**src/rtl/rom_load_ctrl.sv**
```systemverilog
// ROM download controller: takes the HPS byte stream, routes each byte to one
// of four ROM regions, keeps the game core in reset while loading and for a
// settle window afterwards, and reports byte count, checksum and address errors.
//
// state  | meaning
// -------+-------------------------------------------------------------
// IDLE   | after reset, no image loaded yet, core held in reset
// LOAD   | download active, strobes written into the ROM regions
// SETTLE | core held in reset while the settle counter runs down
// RUN    | core released
module rom_load_ctrl #(
  parameter int unsigned SETTLE_CYCLES = 1024,
  parameter logic [16:0] MAX_ADDR      = 17'h030FF
) (
  input  logic        CLK,
  input  logic        RESET,
  input  logic        dn_download,
  input  logic        dn_wr,
  input  logic [16:0] dn_addr,
  input  logic [7:0]  dn_data,
  input  logic        rst_req,
  output logic        prog_we,
  output logic        char_we,
  output logic        mot_we,
  output logic        sync_we,
  output logic [12:0] rom_addr,
  output logic [7:0]  rom_data,
  output logic        core_reset_n,
  output logic        load_done,
  output logic [16:0] byte_cnt,
  output logic [7:0]  checksum,
  output logic        addr_err
);

  localparam int unsigned CNT_W = (SETTLE_CYCLES > 1) ? $clog2(SETTLE_CYCLES + 1) : 1;
  // End of a download: the entry cycle itself is the first of SETTLE_CYCLES.
  localparam logic [CNT_W-1:0] CNT_END_LOAD = CNT_W'(SETTLE_CYCLES - 1);
  // Reset request: a full SETTLE_CYCLES window follows the last requested cycle.
  localparam logic [CNT_W-1:0] CNT_RST_REQ  = CNT_W'(SETTLE_CYCLES);

  typedef enum logic [1:0] {
    IDLE   = 2'd0,
    LOAD   = 2'd1,
    SETTLE = 2'd2,
    RUN    = 2'd3
  } state_t;

  state_t           state;
  logic [CNT_W-1:0] settle_cnt;
  logic             wr_prev;

  logic             wr_rise;
  logic             addr_ok;
  logic             hit_prog;
  logic             hit_char;
  logic             hit_mot;
  logic             hit_sync;
  logic [12:0]      local_addr;

  assign wr_rise = (state == LOAD) && dn_wr && !wr_prev;
  assign addr_ok = (dn_addr <= MAX_ADDR);

  // Region decode and base subtraction for the current download address.
  always_comb begin
    hit_prog   = 1'b0;
    hit_char   = 1'b0;
    hit_mot    = 1'b0;
    hit_sync   = 1'b0;
    local_addr = 13'd0;
    if (dn_addr <= 17'h01FFF) begin
      hit_prog   = 1'b1;
      local_addr = dn_addr[12:0];
    end else if (dn_addr <= 17'h027FF) begin
      hit_char   = 1'b1;
      local_addr = 13'(dn_addr - 17'h02000);
    end else if (dn_addr <= 17'h02FFF) begin
      hit_mot    = 1'b1;
      local_addr = 13'(dn_addr - 17'h02800);
    end else if (dn_addr <= 17'h030FF) begin
      hit_sync   = 1'b1;
      local_addr = 13'(dn_addr - 17'h03000);
    end
  end

  // Sequencer, write path, statistics and edge detector in one registered block.
  always_ff @(posedge CLK) begin
    if (RESET) begin
      state        <= IDLE;
      settle_cnt   <= '0;
      wr_prev      <= 1'b0;
      prog_we      <= 1'b0;
      char_we      <= 1'b0;
      mot_we       <= 1'b0;
      sync_we      <= 1'b0;
      rom_addr     <= 13'd0;
      rom_data     <= 8'd0;
      core_reset_n <= 1'b0;
      load_done    <= 1'b0;
      byte_cnt     <= 17'd0;
      checksum     <= 8'd0;
      addr_err     <= 1'b0;
    end else begin
      prog_we <= 1'b0;
      char_we <= 1'b0;
      mot_we  <= 1'b0;
      sync_we <= 1'b0;

      // Edge history only advances while loading, so a strobe already high
      // when a download starts still counts as a fresh write.
      if (state == LOAD) begin
        wr_prev <= dn_wr;
      end

      case (state)
        IDLE: begin
          core_reset_n <= 1'b0;
          if (dn_download) begin
            state    <= LOAD;
            byte_cnt <= 17'd0;
            checksum <= 8'd0;
            addr_err <= 1'b0;
          end
        end

        LOAD: begin
          core_reset_n <= 1'b0;
          if (wr_rise) begin
            if (addr_ok) begin
              prog_we  <= hit_prog;
              char_we  <= hit_char;
              mot_we   <= hit_mot;
              sync_we  <= hit_sync;
              rom_addr <= local_addr;
              rom_data <= dn_data;
              checksum <= checksum + dn_data;
              if (byte_cnt != 17'h1FFFF) begin
                byte_cnt <= byte_cnt + 17'd1;
              end
            end else begin
              addr_err <= 1'b1;
            end
          end
          if (!dn_download) begin
            state      <= SETTLE;
            load_done  <= 1'b1;
            settle_cnt <= CNT_END_LOAD;
          end
        end

        SETTLE: begin
          core_reset_n <= 1'b0;
          if (dn_download) begin
            state    <= LOAD;
            byte_cnt <= 17'd0;
            checksum <= 8'd0;
            addr_err <= 1'b0;
          end else if (rst_req) begin
            settle_cnt <= CNT_RST_REQ;
          end else if (settle_cnt == '0) begin
            state        <= RUN;
            core_reset_n <= 1'b1;
          end else begin
            settle_cnt <= settle_cnt - 1'b1;
          end
        end

        RUN: begin
          if (dn_download) begin
            state        <= LOAD;
            core_reset_n <= 1'b0;
            byte_cnt     <= 17'd0;
            checksum     <= 8'd0;
            addr_err     <= 1'b0;
          end else if (rst_req) begin
            state        <= SETTLE;
            core_reset_n <= 1'b0;
            settle_cnt   <= CNT_RST_REQ;
          end
        end

        default: begin
          state        <= IDLE;
          core_reset_n <= 1'b0;
        end
      endcase
    end
  end

endmodule

```
**config.mk**
```make
export PLATFORM = ihp-sg13g2
export DESIGN_NAME = rom_load_ctrl
export DESIGN_NICKNAME = d
export VERILOG_FILES = /design/src/rtl/rom_load_ctrl.sv
export SDC_FILE = /design/constraint.sdc
export NUM_CORES = 1
export LEC_CHECK = 0
export BUFFER_PORTS_ARGS = -buffer_cell sg13g2_buf_4
export CAP_MARGIN = 15
export CORE_UTILIZATION = 56
export CTS_CLUSTER_SIZE = 7
export DETAILED_ROUTE_END_ITERATION = 6
export PLACE_DENSITY = 0.8
export SLEW_MARGIN = 30
export SYNTH_ARGS = -nofsm -noshare
export SYNTH_HDL_FRONTEND = slang
export SYNTH_SLANG_ARGS = --single-unit
```
**constraint.sdc**
```tcl
create_clock -name CLK -period 1.8 [get_ports CLK]
set_input_delay 0.18 -clock CLK [delete_from_list [all_inputs] [get_ports CLK]]
set_output_delay 0.18 -clock CLK [all_outputs]
set_load 0.05 [all_outputs]
```
==> results.yml <==
status:
  status: "complete, but fails checks"
  violations: "max-fanout violations"
worst_setup_path:
  required_ns: 2.00
  endpoint: "byte_cnt[5]"
  worstRegToRegCells: 7
  worstPathArrival_ns: 1.85
  start_kind: "flip-flop"
  end_kind: "flip-flop"
  crit_path_top_delay_cell: "nor3_2"
  r2r_setup_slack_ns: 0.15
  rr_startpoint: "byte_cnt[0]"
  crit_path_max_incr_delay_ns: 0.27
  worstPathMaxFanout: 7
  worstReg2RegEnd: "byte_cnt[5]"
  critical_path_class: "reg2reg"
  cp_cell_sequence: "and3_1, nand4_1, nor3_2, a21oi_2, nand4_1, a221oi_1, nor3_2"
  crit_start: "byte_cnt[0]"
final_layout:
  register_area_um2: 3282
  area_growth_syn_to_layout_pct: 29.48
  mostFrequentLayoutCell: "buf_4"
  stdcell_count: 640
  multi_input_area_um2: 3195
  drive_gt1_share_pct: 17.19
  num_antenna_cells: 0
  fill_cells: 567
  nets: 659
  final_cell_mix: "83 x buf_4, 67 x nand2_1, 67 x dfrbpq_1, 67 x tiehi, 66 x a21oi_1"
timing:
  finalHoldViolCount: 0
  setup_tns_ns: 0
  postLayoutSetupSlackWorst_ns: 0.1463
  fmax_ghz: 0.6047
  rsz0062_at_grt: "false"
  max_slew.worst_pin.slew_ns: 0.3256
  min_period_over_period_pct: 91.87
  slew_viol_final: 0
  setup_viol: 0
  timing.slew.headroom_pct: 87.01
  skew_ns: 0.001330
  fin_crit_ns: 1.654
  drv_fanout: 1
grt:
  grt_pass1_vias: 3585
  grt_max_degree: 17
  grt_use_total_pct: 9.578
  grt_pass1_wl_mm: 23.47
  antenna_found_initial: 0
  grt-ovfl-total: 0
logic_synthesis:
  synth-xor-area-share_pct: 1.044
  synth_warnings: 1
  synth_comb_area_leader: "simple AND/OR/NAND/NOR gates"
  synthCells: 459
  synthesis.area_um2: 6949
  synth_cell_types: 37
  synth.area.mux_share_pct: 0.5222
  synth_compound_area_share_pct: 18.12
  syn_avg_cell_area_um2: 15.14
  yosys.area_share.simple_pct: 26.29
  yosysSeqAreaShare_pct: 47.23
  yosys_register_bits: 67
floorplanning:
  core-area_um2: 12150
  row_count: 29
  io_pins: 83
  start_util_pct: 57.17
  die-width_um: 146.4
  die_h_um: 146.4
  taps: 0
  dieArea_um2: 21430
clocking:
  cts_tree: "done"
  cts_max_level: 4
  clk_pin_slew_ns: 0.03
  post_cts_resized: 0
  root_buffer: "buf_4"
  post_cts.repair.setup_buffers: 0
  hold_buffers: 1
  insertion_delay_ns: 0.33
  cts_buffer_depth: 2
  numCtsBuffers: 17
  cts.sinks: 67
route:
  wl_per_cell_um: 22.88
  drt_iter0_drc: 353
  wl_mm: 14.64
  wl_metal3_mm: 5.838
  routed_via_density: 5.970
  drt-metal2-wl_mm: 8.094
  num_vias: 3821
  drtAntennaViolNets: 0
  drc: 0
  drt-pass1-iter-count: 5
  metal4_wirelength_um: 705
placed_design:
  hpwl_mm: 11.53
  routabilityCongestion: 0.5247
  dp_cells: 607
  io_buffer_count: 82
  post-place-ws_ns: 0.1898
power_and_ir_drop:
  power_density_nw_per_um2: 379.6
  irDropWorstVdd_mv: 2.914
  leakagePower_nw: 253.5
hold_path:
  hp-class: "in2reg"
  hold_depth: 3
job:
  drv_cap: 0
worst min-delay path by stage:
stage | from | end | slack, ns
after floorplan | dn_addr[11] | char_we | 0.24
after global placement | load_done | load_done | 0.28
after detailed placement | load_done | load_done | 0.29
after CTS | dn_addr[6] | rom_addr[6] | 0.008
after global routing | dn_addr[4] | rom_addr[4] | 0.001
final | dn_addr[0] | rom_addr[0] | 0.02
per-stage QoR:
stage / utilization (%) / hold slack [ns] / total power, mW / cell area (um2)
after global placement: 69.82 / 0.2807 / 2.303 / 8486
final: 74.03 / 0.02300 / 3.415 / 8998
after global routing: 74.03 / 0.0009553 / 3.543 / 8998
after floorplan: - / 0.2407 / 2.234 / 7428
after detailed placement: 69.82 / 0.2861 / 2.311 / 8486
after CTS: 73.76 / 0.007834 / 3.430 / 8965
Yosys cell counts:
cell	n	area, um2
or2_1	5	45.36
and3_1	3	38.10
o21ai_1	42	381.0
a22oi_1	7	75.94
nand3_1	13	117.9
nand2b_2	1	14.52
buf_1	17	123.4
and2_1	8	72.58
a21o_1	8	101.6
inv_1	14	76.20
a221oi_1	6	87.09
and4_2	1	16.33
buf_8	6	141.5
xor2_1	3	43.55
inv_2	1	7.258
tiehi	1	7.258
nand3b_1	5	63.50
xnor2_1	2	29.03
nand2b_1	10	90.72
nor3_2	3	48.99
dfrbpq_1	67	3282
nor2b_2	1	12.70
a21oi_1	66	598.8
buf_2	8	72.58
or4_1	4	58.06
nand2_1	67	486.3
nor4_1	8	87.09
nor3_1	16	145.2
mux2_1	2	36.29
nand4_1	12	130.6
nor2_1	37	268.5
a21oi_2	1	14.52
and4_1	3	43.55
buf_4	3	43.55
nor2b_1	6	54.43
nor2_2	1	10.89
nor4_2	1	21.77
worst max-delay path, delay by kind of cell (launching register included):
| family | cells | cell delay (ns) |
|---|---|---|
| AO/OA/AOI/OAI | 2 | 0.31 |
| flip-flops | 1 | 0.25 |
| AND/OR/NAND/NOR | 5 | 0.96 |
cells by family after synthesis:
group,after synthesis
XOR/XNOR,5
multiplexers,2
flip-flops,67
buffers and inverters,49
AO/OA/AOI/OAI,130
AND/OR/NAND/NOR,205
other,1
registers in the layout, summed over array words and instances (netlist names):
name          flops
checksum          8
sync_we           1
core_reset_n      1
wr_prev           1
mot_we            1
rom_data          8
state             2
byte_cnt         17
rom_addr         13
settle_cnt       11
addr_err          1
prog_we           1
load_done         1
char_we           1
layout make-up:
type	instances	share of cell area [%]
tie	67	5.404
inverter	15	0.9276
multi-input combinational	342	35.51
sequential	67	36.48
clock inverter	13	0.7864
timing repair buffer	119	16.54
clock buffer	17	4.356
metal layers:
metal   track usage [%]  part of all wire (%)  vias to the layer above
Metal3            12.85                    40                      146
Metal5                0                 0.014                        -
Metal2            27.27                    55                     1727
Metal1                -                     -                     1946
Metal4          0.02159                   4.8                        2
power breakdown:
group	internal (mW)	switching (mW)
sequential	2.04	0.0139
clock	0.690	0.424
combinational	0.0935	0.151
total	2.83	0.588
No activity file was read; power rests on OpenSTA's default activity.
